`src/rtl/imm_encoder_pkg.sv`:
```
// Shared encodings for the immediate encoder and decoder: format codes, base
// opcodes, output-stage states and the immediate range check.
package imm_encoder_pkg;

    typedef enum logic [1:0] {
        FMT_I_ALU  = 2'd0,
        FMT_I_LOAD = 2'd1,
        FMT_S      = 2'd2,
        FMT_B      = 2'd3
    } fmt_e;

    localparam logic [6:0] OPC_I_ALU  = 7'b0010011;
    localparam logic [6:0] OPC_I_LOAD = 7'b0000011;
    localparam logic [6:0] OPC_S      = 7'b0100011;
    localparam logic [6:0] OPC_B      = 7'b1100011;

    typedef enum logic {
        ST_EMPTY = 1'b0,
        ST_FULL  = 1'b1
    } ostate_e;

    // I/S take a 12-bit signed field; B takes a 13-bit signed, even offset.
    function automatic logic imm_in_range(input logic [31:0] imm, input logic is_b);
        logic ok;
        if (is_b) begin
            ok = ((&imm[31:12]) || (~|imm[31:12])) && (imm[0] == 1'b0);
        end else begin
            ok = (&imm[31:11]) || (~|imm[31:11]);
        end
        return ok;
    endfunction

endpackage

```
`src/rtl/imm_encoder_pack.sv`:
```
// Combinational field packer: builds the instruction word for the requested
// format and flags immediates that do not fit it.
module imm_pack
    import imm_encoder_pkg::*;
(
    input  logic [1:0]  fmt,
    input  logic [2:0]  funct3,
    input  logic [4:0]  rd,
    input  logic [4:0]  rs1,
    input  logic [4:0]  rs2,
    input  logic [31:0] imm,
    output logic [31:0] instr,
    output logic        ok
);

    fmt_e fmt_s;
    assign fmt_s = fmt_e'(fmt);

    // Field packing and range check per format.
    always_comb begin
        instr = 32'h0000_0000;
        ok    = 1'b0;
        case (fmt_s)
            FMT_I_ALU: begin
                instr = {imm[11:0], rs1, funct3, rd, OPC_I_ALU};
                ok    = imm_in_range(imm, 1'b0);
            end
            FMT_I_LOAD: begin
                instr = {imm[11:0], rs1, funct3, rd, OPC_I_LOAD};
                ok    = imm_in_range(imm, 1'b0);
            end
            FMT_S: begin
                instr = {imm[11:5], rs2, rs1, funct3, imm[4:0], OPC_S};
                ok    = imm_in_range(imm, 1'b0);
            end
            FMT_B: begin
                instr = {imm[12], imm[10:5], rs2, rs1, funct3, imm[4:1], imm[11], OPC_B};
                ok    = imm_in_range(imm, 1'b1);
            end
            default: begin
                instr = 32'h0000_0000;
                ok    = 1'b0;
            end
        endcase
    end

endmodule

```
`src/rtl/imm_encoder.sv`:
```
// Immediate encoder: one-deep output register with valid/ready handshakes,
// an emit address counter and a saturating reject counter.
module imm_encoder
    import imm_encoder_pkg::*;
#(
    parameter logic [31:0] BASE_ADDR = 32'h0000_0000
) (
    input  logic        clk,
    input  logic        reset,
    input  logic        flush,
    input  logic        in_valid,
    output logic        in_ready,
    input  logic [1:0]  in_fmt,
    input  logic [2:0]  in_funct3,
    input  logic [4:0]  in_rd,
    input  logic [4:0]  in_rs1,
    input  logic [4:0]  in_rs2,
    input  logic [31:0] in_imm,
    output logic        out_valid,
    input  logic        out_ready,
    output logic [31:0] out_instr,
    output logic [31:0] out_addr,
    output logic        err_pulse,
    output logic [7:0]  err_cnt
);

    ostate_e     state_r;
    ostate_e     state_nxt_s;
    logic [31:0] addr_r;
    logic [31:0] instr_s;
    logic        ok_s;
    logic        accept_s;
    logic        emit_s;
    logic        reject_s;
    logic        xfer_s;

    imm_pack u_pack (
        .fmt    (in_fmt),
        .funct3 (in_funct3),
        .rd     (in_rd),
        .rs1    (in_rs1),
        .rs2    (in_rs2),
        .imm    (in_imm),
        .instr  (instr_s),
        .ok     (ok_s)
    );

    assign out_valid = (state_r == ST_FULL);
    assign in_ready  = (!out_valid || out_ready) && !flush;
    assign accept_s  = in_valid && in_ready;
    assign emit_s    = accept_s && ok_s;
    assign reject_s  = accept_s && !ok_s;
    assign xfer_s    = out_valid && out_ready;

    // Output-stage next state; a rejected command never loads the register.
    always_comb begin
        state_nxt_s = state_r;
        case (state_r)
            ST_EMPTY: begin
                if (emit_s) begin
                    state_nxt_s = ST_FULL;
                end else begin
                    state_nxt_s = ST_EMPTY;
                end
            end
            ST_FULL: begin
                if (emit_s) begin
                    state_nxt_s = ST_FULL;
                end else if (xfer_s) begin
                    state_nxt_s = ST_EMPTY;
                end else begin
                    state_nxt_s = ST_FULL;
                end
            end
            default: begin
                state_nxt_s = ST_EMPTY;
            end
        endcase
    end

    // State, output word, address counter and error bookkeeping.
    always_ff @(posedge clk) begin
        if (reset) begin
            state_r   <= ST_EMPTY;
            out_instr <= 32'h0000_0000;
            out_addr  <= BASE_ADDR;
            addr_r    <= BASE_ADDR;
            err_pulse <= 1'b0;
            err_cnt   <= 8'd0;
        end else if (flush) begin
            state_r   <= ST_EMPTY;
            addr_r    <= BASE_ADDR;
            err_pulse <= 1'b0;
        end else begin
            state_r   <= state_nxt_s;
            err_pulse <= reject_s;
            if (emit_s) begin
                out_instr <= instr_s;
                out_addr  <= addr_r;
                addr_r    <= addr_r + 32'd4;
            end
            if (reject_s && (err_cnt != 8'd255)) begin
                err_cnt <= err_cnt + 8'd1;
            end
        end
    end

endmodule

```
`config.mk`:
```
export PLATFORM = ihp-sg13g2
export DESIGN_NAME = imm_encoder
export DESIGN_NICKNAME = d
export VERILOG_FILES = /design/src/rtl/imm_encoder_pkg.sv /design/src/rtl/imm_encoder_pack.sv /design/src/rtl/imm_encoder.sv
export SDC_FILE = /design/constraint.sdc
export NUM_CORES = 1
export LEC_CHECK = 0
export ABC_CLOCK_PERIOD_IN_PS = 3950
export BUFFER_PORTS_ARGS = -buffer_cell sg13g2_buf_2
export CAP_MARGIN = 20
export CORE_MARGIN = 30
export CORE_UTILIZATION = 59
export CTS_CLUSTER_SIZE = 7
export DETAILED_ROUTE_END_ITERATION = 12
export HOLD_SLACK_MARGIN = 0.12
export PLACE_DENSITY = 0.88
export SYNTH_ARGS = -nofsm -noshare
export SYNTH_HDL_FRONTEND = slang
export SYNTH_SLANG_ARGS = --single-unit
```
`constraint.sdc`:
```
create_clock -name clk -period 3.95 [get_ports clk]
set_input_delay 0.1975 -clock clk [delete_from_list [all_inputs] [get_ports clk]]
set_output_delay 0.1975 -clock clk [all_outputs]
set_load 0.005 [all_outputs]
```
# After elaboration in Yosys (flattened, before gate mapping)
# Cells that the tools add are included.
# classes
reduce_logical	24
n_eq_ne	4
addsub	2
muxes	6
n_bitwise	3
# op_table
op	count
case mux 32 bit (4 select lines)	1
adder 32 x 3 -> 32 bit, second input constant	1
AND reduction 21 bit	1
OR reduction 21 bit	1
AND reduction 20 bit	1
OR reduction 20 bit	1
adder 8 x 1 -> 8 bit, second input constant	1
inequality test 8 bit, second input constant	1
logical AND 1 bit	7
zero test 1 bit	5
== test 2 bit, second input constant	2
case mux 1 bit (2 select lines)	2
AND reduction 2 bit	2
logical OR 1 bit	3
2-to-1 mux 1 bit	3
inverter 1 bit	3
OR reduction 3 bit	1
== test 2 x 1 -> 1 bit, second input constant	1
zero test 2 bit	1
OR reduction 2 bit	1
# word_totals
regBits	106

# Depth between registers and ports, before layout
# Gate-level depths: netlist of run 1.
# depth
depth_word	9
ltp_mapped	10
ltp_nobuf	6

# Cells and area by module
# From an unflattened synthesis of run 1, not the netlist that was laid out.
# hier_totals
hier_cells	537
hier_area_um2	8959.5
# by_module_without_submodules
module	instances	area_each_um2	seq_area_each_um2	cells_each
imm_encoder	1	8311.8	4996.9	475
imm_pack	1	647.7	0.0	62

# Worst setup path after synthesis of run 1
# OpenSTA, ideal clock, no wires.
# synth_timing
kind	reg2reg
start	reg addr_r[2]
end	reg addr_r[31]
n_path_buf	3
arrival_time_ns	1.282
path_stages_with_launch	10
t_required_ns	3.824
slack_ns	2.542
cell_sequence	dfrbpq_1 -> buf_8 -> and3_1 -> buf_8 -> nand4_1 -> nor4_2 -> buf_8 -> nand4_1 -> or3_1 -> a21oi_1
# synth_via
elab_chain_len	1
# synth_rtl
item	line_no	source
from (decl)	imm_encoder.sv:29	logic [31:0] addr_r;
from (signal assigned)	imm_encoder.sv:100	addr_r <= addr_r + 32'd4;
adder 32 x 3 -> 32 bit	imm_encoder.sv:100	
# No other way between the ends.
# A chain may end at the register's enable or synchronous reset.

# Worst setup path in the final report of run 1
# layout_timing
start	in in_imm[18]
end	reg out_instr[30]
# layout_via
elab_chain_len	7
elab_cells_between_ends	12
# layout_rtl
item	line_no	source
from (decl)	imm_encoder.sv:18	input logic [31:0] in_imm,
OR reduction 20 bit	imm_encoder_pkg.sv:26	ok = ((&imm[31:12]) || (~|imm[31:12])) && (imm[0] == 1'b0);
zero test 1 bit	imm_encoder_pkg.sv:26	
logical OR 1 bit	imm_encoder_pkg.sv:26	
logical AND 1 bit	imm_encoder_pkg.sv:26	
case mux 1 bit (2 select lines) *	imm_encoder_pack.sv:23	case (fmt_s)
logical AND 1 bit *	imm_encoder.sv:51	assign emit_s = accept_s && ok_s;
AND reduction 2 bit (no line) *	n/a	
to (signal assigned)	imm_encoder.sv:98	out_instr <= instr_s;
to (decl)	imm_encoder.sv:21	output logic [31:0] out_instr,
# Mark *: on every way between the ends. The rest lies on a longest branch, timed or not.

==> results of run 1 <==
## timing repair
action,CTS,global route
hold endpoints to repair,15,0
gates resized for setup,0,0
endpoints found under the setup margin,0,0
hold buffers,16,0
## registers in the layout, indices dropped and copies added (netlist names)
name / flops
out_instr: 29
out_addr: 30
out_valid: 1
addr_r: 30
err_cnt: 8
err_pulse: 1
## cell usage in the layout (no fill, tap or decap)
cell type | synthesis | final
sg13g2_a21o_1 | 1 | 1
sg13g2_a21oi_1 | 97 | 97
sg13g2_a221oi_1 | 6 | 6
sg13g2_and2_1 | 10 | 10
sg13g2_and3_1 | 7 | 7
sg13g2_and4_1 | 5 | 5
sg13g2_buf_1 | 36 | 48
sg13g2_buf_2 | 17 | 127
sg13g2_buf_4 | 0 | 1
sg13g2_buf_8 | 3 | 16
sg13g2_dfrbpq_1 | 99 | 99
sg13g2_dlygate4sd3_1 | 0 | 16
sg13g2_inv_1 | 17 | 30
sg13g2_mux2_1 | 12 | 12
sg13g2_nand2_1 | 133 | 133
sg13g2_nand2b_1 | 2 | 2
sg13g2_nand3_1 | 19 | 19
sg13g2_nand3b_1 | 5 | 5
sg13g2_nand4_1 | 22 | 22
sg13g2_nor2_1 | 7 | 7
sg13g2_nor2b_1 | 3 | 3
sg13g2_nor3_1 | 7 | 7
sg13g2_nor4_1 | 6 | 6
sg13g2_nor4_2 | 2 | 2
sg13g2_o21ai_1 | 34 | 34
sg13g2_or2_1 | 2 | 2
sg13g2_or3_1 | 17 | 17
sg13g2_or4_1 | 3 | 3
sg13g2_tiehi | 1 | 99
sg13g2_tielo | 1 | 4
sg13g2_xnor2_1 | 1 | 1
## Yosys cell counts
master,number
sg13g2_a21oi_1,97
sg13g2_xnor2_1,1
sg13g2_nor4_2,2
sg13g2_o21ai_1,34
sg13g2_nor2b_1,3
sg13g2_nand3_1,19
sg13g2_and3_1,7
sg13g2_nor2_1,7
sg13g2_or2_1,2
sg13g2_mux2_1,12
sg13g2_nand4_1,22
sg13g2_or4_1,3
sg13g2_buf_8,3
sg13g2_nor4_1,6
sg13g2_nand2b_1,2
sg13g2_dfrbpq_1,99
sg13g2_a21o_1,1
sg13g2_and2_1,10
sg13g2_inv_1,17
sg13g2_nand2_1,133
sg13g2_tiehi,1
sg13g2_nor3_1,7
sg13g2_nand3b_1,5
sg13g2_buf_2,17
sg13g2_tielo,1
sg13g2_a221oi_1,6
sg13g2_or3_1,17
sg13g2_buf_1,36
sg13g2_and4_1,5
## logic make-up after synthesis
kind of cell              Yosys count
AOI/OAI and AO/OA                 138
xor gates and xnor gates            1
buffers and inverters              73
DFF                                99
muxes                              12
other                               2
and+or+nand+nor                   250
## metrics by stage
| stage | utilization | hold WS, ns | instance area, sq um | power (uW) | worst slack [ns] |
|---|---|---|---|---|---|
| 6_report | 0.7763 | 0.1427 | 11670 | 2004 | 1.918 |
| 5_1_grt | 0.7763 | 0.1276 | 11670 | 2052 | 1.769 |
| 4_1_cts | 0.7763 | 0.1339 | 11670 | 2009 | 1.976 |
| 3_5_place_dp | 0.7282 | 0.2864 | 10950 | 1434 | 1.643 |
| 3_3_place_gp | 0.7282 | 0.2806 | 10950 | 1432 | 1.799 |
| 2_1_floorplan | - | 0.2805 | 9936 | 1405 | 2.542 |
## layout make-up
cell class,instances,area [sq um],share of cell area
flip-flops and latches,99,4850,0.4155
multi-input cells,401,3759,0.3220
repair buffers,191,1762,0.1509
tie cells,103,747.5,0.06404
clock buffers,17,391.9,0.03357
inverters,17,92.53,0.007927
clock inverters,13,70.76,0.006062
## path summary, 6_finish.rpt
| kind | endpoint | from | depth (start not counted) |
|---|---|---|---|
| min reg2reg | out_addr[13] | out_addr[13] | 2 |
| max | out_instr[30] | in_imm[18] | 10 |
| min | out_instr[4] | in_fmt[1] | 3 |
| max reg2reg | out_instr[30] | out_valid | 9 |
## critical path, cell delays in order
cell and delay (ns):
sg13g2_buf_2 0.07, sg13g2_nor4_1 0.20, sg13g2_nand3_1 0.25, sg13g2_or3_1 0.21, sg13g2_a221oi_1 0.50, sg13g2_buf_1 0.25
sg13g2_buf_1 0.18, sg13g2_buf_1 0.20, sg13g2_nand2_1 0.08, sg13g2_a21oi_1 0.09
## metal layers
metal / vias up / share of wire
Metal1: 2473 / -
Metal2: 2191 / 0.59
Metal3: 162 / 0.37
Metal4: 0 / 0.039
Metal5: - / 0
## where the power goes
group	switching (uW)	internal, uW	total, uW
Clock	256	316	572
Sequential	0.916	1360	1360
Combinational	42.2	33.7	76.0
Total	299	1700	2000
==> parameters.txt, run 1 <==
Parameter                              Value

Run status
  Outcome ... finished, violations left
  Failing checks ... max-fanout violations

CTS
  Root cell of the clock tree ... sg13g2_buf_4
  TritonCTS clock tree ... done
  Number of clock sinks ... 99
  Setup bufs post-CTS ... 0
  Skew-Pair Late Insertion Delay ... 0.34 ns
  H-tree depth reported by CTS ... 4
  Number of buffers added by the clock tree synthesis step ... 17
  Clock slew seen by the registers of the worst setup and hold paths ... 0.04 ns
  Bufs on Longest Clock Path ... 2

STA
  Final hold viol count ... 0
  Summed negative setup slack over all endpoints ... 0 ns
  Number of setup violations in the final report ... 0
  Setup repair after global routing missed its margin ... false
  Fraction of the cycle the final worst path needs ... 0.5145
  F_max ... 492.1 MHz
  Relative max-transition margin ... 0.7678
  Number of max-fanout violations in the final report ... 1
  Final max-slew violation count ... 0
  Worst clock skew ... 0.006356 ns
  Post-layout min period ... 2.032 ns
  Actual slew at the worst max-slew pin ... 0.5823 ns

Pwr
  Largest vdd supply drop ... 4.328 mV
  Total leakage power ... 0.2778 uW
  Power Density ... 171.7 mW/mm^2

Logic synthesis
  Synth Area per Inst ... 16.00 sq um
  Portion of the post-synthesis area used by sequential elements ... 0.5270
  Netlist cell types ... 29
  Area contributors post-synth ... sg13g2_dfrbpq_1 53%, sg13g2_nand2_1 10%, sg13g2_a21oi_1 9.6%
  Number of instances in the synthesized netlist ... 575
  Post-synthesis cell type with the largest combined area ... sg13g2_dfrbpq_1
  Synthesis warning total ... 1
  Syn Std Cell Area ... 0.009203 sq mm
  Share of synthesized area spent on multiplexers ... 0.02366
  Largest family of logic cells by synthesized area ... simple AND/OR/NAND/NOR gates
  Compound-Gate Fraction of Synth Area ... 0.1400
  Area fraction in and, or, nand and nor cells after synthesis ... 0.2433
  Synth top area share ... 0.5270
  Number of storage elements in the synthesis netlist ... 99
  Area share of xor/xnor cells in the synthesized design ... 0.001577

Floorplanning
  Overall die area ... 0.03418 sq mm
  Standard cell core area ... 0.01504 sq mm
  Die H ... 184.9 um
  Boundary Pins ... 132
  Tap Cells ... 0
  Horiz. Die Dim ... 184.9 um
  Row cnt ... 32
  Initial Utilization ... 0.6120

GRT
  Number of antenna violations at the first check in global routing ... 0
  Global routing usage on Metal2 ... 0.2369
  Global routing usage on Metal3 ... 0.1119
  Global routing usage summed across all routing layers ... 0.08446
  Most congested layer reported by global routing ... Metal2
  Via count of the first global-routing pass ... 4763
  Global route total overflow ... 0
  Global-route wire length before repair ... 32980 um
  Metal4 usage in global routing ... 0.003385
  Largest net degree at the start of global routing ... 17

Detailed routing
  Total number of vias ... 4826
  Routed length on Metal4 ... 850 um
  Iteration-0 DRC Markers ... 331
  Number of vias per cell after detailed routing ... 5.738
  DRT Metal2 WL ... 12700 um
  Post-route DRC violation count ... 0
  Number of iterations in the first detailed-routing pass ... 4
  Wire length reported by the detailed router ... 21670 um
  Remaining number of nets flagged by the antenna check after routing ... 0
  Metal3 WL post-DR ... 8110 um
  Routed length per instance ... 25.76 um

Finish
  Layout-stage area growth over the synthesis result ... 26.85%
  Proportion of layout cells with a drive suffix above 1 ... 0.1736
  Diodes inserted ... 0
  Number of nets in the layout ... 887
  Number of inserted filler cells in the final layout ... 632
  Post-route insts no fill ... 841

Place
  Count of buffers from port buffering ... 127
  Total half-perimeter wirelength after legalization and detailed placement ... 16910 um
  Final estimated routing congestion in global placement ... 0.5631
  Placed insts ... 795

Worst setup path
  Crit start category ... input port
  Sort of element at the end of the critical path ... flop
  Arrival time at the worst endpoint ... 2.24 ns
  Crit-path max FO ... 8
  Req. time, crit path ... 4.15 ns
  Setup slack on the worst flop-to-flop path ... 2.06 ns
  Category of the most critical setup path ... in -> reg

Job
  Number of max-cap violations ... 0

Hold path
  Path type of the worst min-delay path ... in -> reg
No activity file was read; power rests on OpenSTA's default activity.
==> run 2: changes to the inputs <==
ABC_CLOCK_PERIOD_IN_PS = 1870   (was 3950)
CORE_UTILIZATION = 54   (was 59)
PLACE_DENSITY = 0.81   (was 0.88)
clock period = 1.87 ns   (was 3.95 ns; I/O delays follow)
==> parameters.txt, run 2 (synthesized netlist as in run 1, its figures left out) <==
Parameter                              Value

Floorplanning
  Standard cell core area ... 0.01672 sq mm
  Row cnt ... 34
  Die H ... 190.5 um
  Boundary Pins ... 132
  Tap Cells ... 0
  Overall die area ... 0.03631 sq mm
  Horiz. Die Dim ... 190.5 um
  Initial Utilization ... 0.5505

Place
  Count of buffers from port buffering ... 127
  Total half-perimeter wirelength after legalization and detailed placement ... 16970 um
  Final estimated routing congestion in global placement ... 0.5665

Pwr
  Power Density ... 349.4 mW/mm^2
  Largest vdd supply drop ... 4.776 mV
  Total leakage power ... 0.3577 uW
  Total power ... 4277 uW

GRT
  Global route total overflow ... 0
  Global-route wire length before repair ... 34110 um
  Via count of the first global-routing pass ... 4941
  Largest net degree at the start of global routing ... 17
  Number of antenna violations at the first check in global routing ... 0
  Global routing usage summed across all routing layers ... 0.08207

Finish
  Layout-stage area growth over the synthesis result ... 33.00%
  Top library cells by usage in the layout, fill and taps aside ... 133 x sg13g2_nand2_1, 133 x sg13g2_buf_2, 99 x sg13g2_dfrbpq_1, 99 x sg13g2_tiehi, 97 x sg13g2_a21oi_1
  Biggest regs ... addr_r: 30 flops, out_addr: 30 flops, out_instr: 29 flops
  Diodes inserted ... 0
  Proportion of layout cells with a drive suffix above 1 ... 0.1771
  Number of nets in the layout ... 927

Job
  Number of max-cap violations ... 0

STA
  Worst clock skew ... 0.005373 ns
  F_max ... 583.0 MHz
  Actual slew at the worst max-slew pin ... 0.3293 ns
  Number of max-fanout violations in the final report ... 1
  Post-layout min period ... 1.715 ns
  Relative max-transition margin ... 0.8687
  Final max-slew violation count ... 0
  Fraction of the cycle the final worst path needs ... 0.9172
  Setup repair after global routing missed its margin ... false
  Number of setup violations in the final report ... 0
  Final hold viol count ... 0
  Summed negative setup slack over all endpoints ... 0 ns

Detailed routing
  Post-route DRC violation count ... 0
  Total number of vias ... 5029
  Remaining number of nets flagged by the antenna check after routing ... 0
  Routed length per instance ... 25.32 um
  Iteration-0 DRC Markers ... 400
  Wire length reported by the detailed router ... 22310 um
  Number of vias per cell after detailed routing ... 5.708
  Number of iterations in the first detailed-routing pass ... 4

Worst setup path
  Arrival time at the worst endpoint ... 1.92 ns
  Launching point of the worst reg2reg path ... addr_r[2]
  Req. time, crit path ... 2.07 ns
  Crit. Startpoint ... addr_r[2]
  Sort of element at the end of the critical path ... flop
  Crit-path max FO ... 7
  Category of the most critical setup path ... reg -> reg
  Crit start category ... flop

CTS
  Skew-Pair Late Insertion Delay ... 0.33 ns
  Clock slew seen by the registers of the worst setup and hold paths ... 0.04 ns
  H-tree depth reported by CTS ... 4
  Number of buffers added by the clock tree synthesis step ... 17
  TritonCTS clock tree ... done
  Number of clock sinks ... 99
  Bufs on Longest Clock Path ... 2
  Count of cells resized by post-cts repair ... 0
  Root cell of the clock tree ... sg13g2_buf_4

Hold path
  Path type of the worst min-delay path ... in -> reg
  Hold path startpoint ... in_imm[11]

Run status
  Failing checks ... max-fanout violations
  Outcome ... finished, violations left
==> run 2: changes by cell type in the layout (fill, tap and decap cells not counted), sizes merged <==
cell	previous run	this run
dlygate4sd3	16	42
buf	192	206
==> run 2: path summary, 6_finish.rpt <==
check                   to  cells after the start  slack [ns]
max reg2reg     addr_r[23]                      7        0.15
max             addr_r[23]                      7        0.15
min reg2reg   out_addr[14]                      2        0.29
min          out_instr[31]                      4        0.14
==> run 2: what timing repair did <==
| item | 4_1_cts | 5_1_grt |
|---|---|---|
| hold endpoints to repair | 43 | 0 |
| hold buffers | 42 | 0 |
| setup endpoints to repair | 0 | 2 |
| setup buffers | 0 | 2 |
==> run 2: cell type report <==
class / instances / area [sq um]
Fill cell: 731 / 4478
Clock buffer: 17 / 391.9
Multi-Input combinational cell: 401 / 3759
Tie cell: 103 / 747.5
Clock inverter: 13 / 70.76
Timing Repair Buffer: 231 / 2328
Sequential cell: 99 / 4850
Inverter: 17 / 92.53
==> run 2: worst max-delay path, stage by stage, from the launching register on <==
cell             delay, ns
sg13g2_dfrbpq_1       0.26
sg13g2_and3_1         0.20
sg13g2_nand4_1        0.27
sg13g2_nor4_2         0.32
sg13g2_buf_1          0.19
sg13g2_nand3_1        0.12
sg13g2_or3_1          0.15
sg13g2_a21oi_1        0.07
==> run 2: report_power, final <==
group	internal (uW)	switching (uW)
Sequential	2860	1.63
Clock	666	545
Combinational	106	95.8
Total	3630	643
==> run 2: per-layer routing <==
layer	vias to the layer above	track usage	wire length [um]
Metal1	2558	-	-
Metal2	2328	0.2307	12950
Metal3	143	0.1091	8449
Metal4	0	0.002942	904
Metal5	-	0	0
==> run 2: stage by stage <==
| stage | utilization | std cells | hold slack (ns) | worst slack, ns | cell area, sq um |
|---|---|---|---|---|---|
| floorplan | - | 676 | 0.2039 | 0.4620 | 9936 |
| global placement | 0.6625 | 807 | 0.2672 | 0.2521 | 11080 |
| detailed placement | 0.6625 | 807 | 0.2744 | 0.1475 | 11080 |
| CTS | 0.7312 | 879 | 0.1200 | 0.1266 | 12220 |
| global route | 0.7321 | 881 | 0.1378 | 0.01139 | 12240 |
| finish | 0.7321 | 881 | 0.1410 | 0.1548 | 12240 |
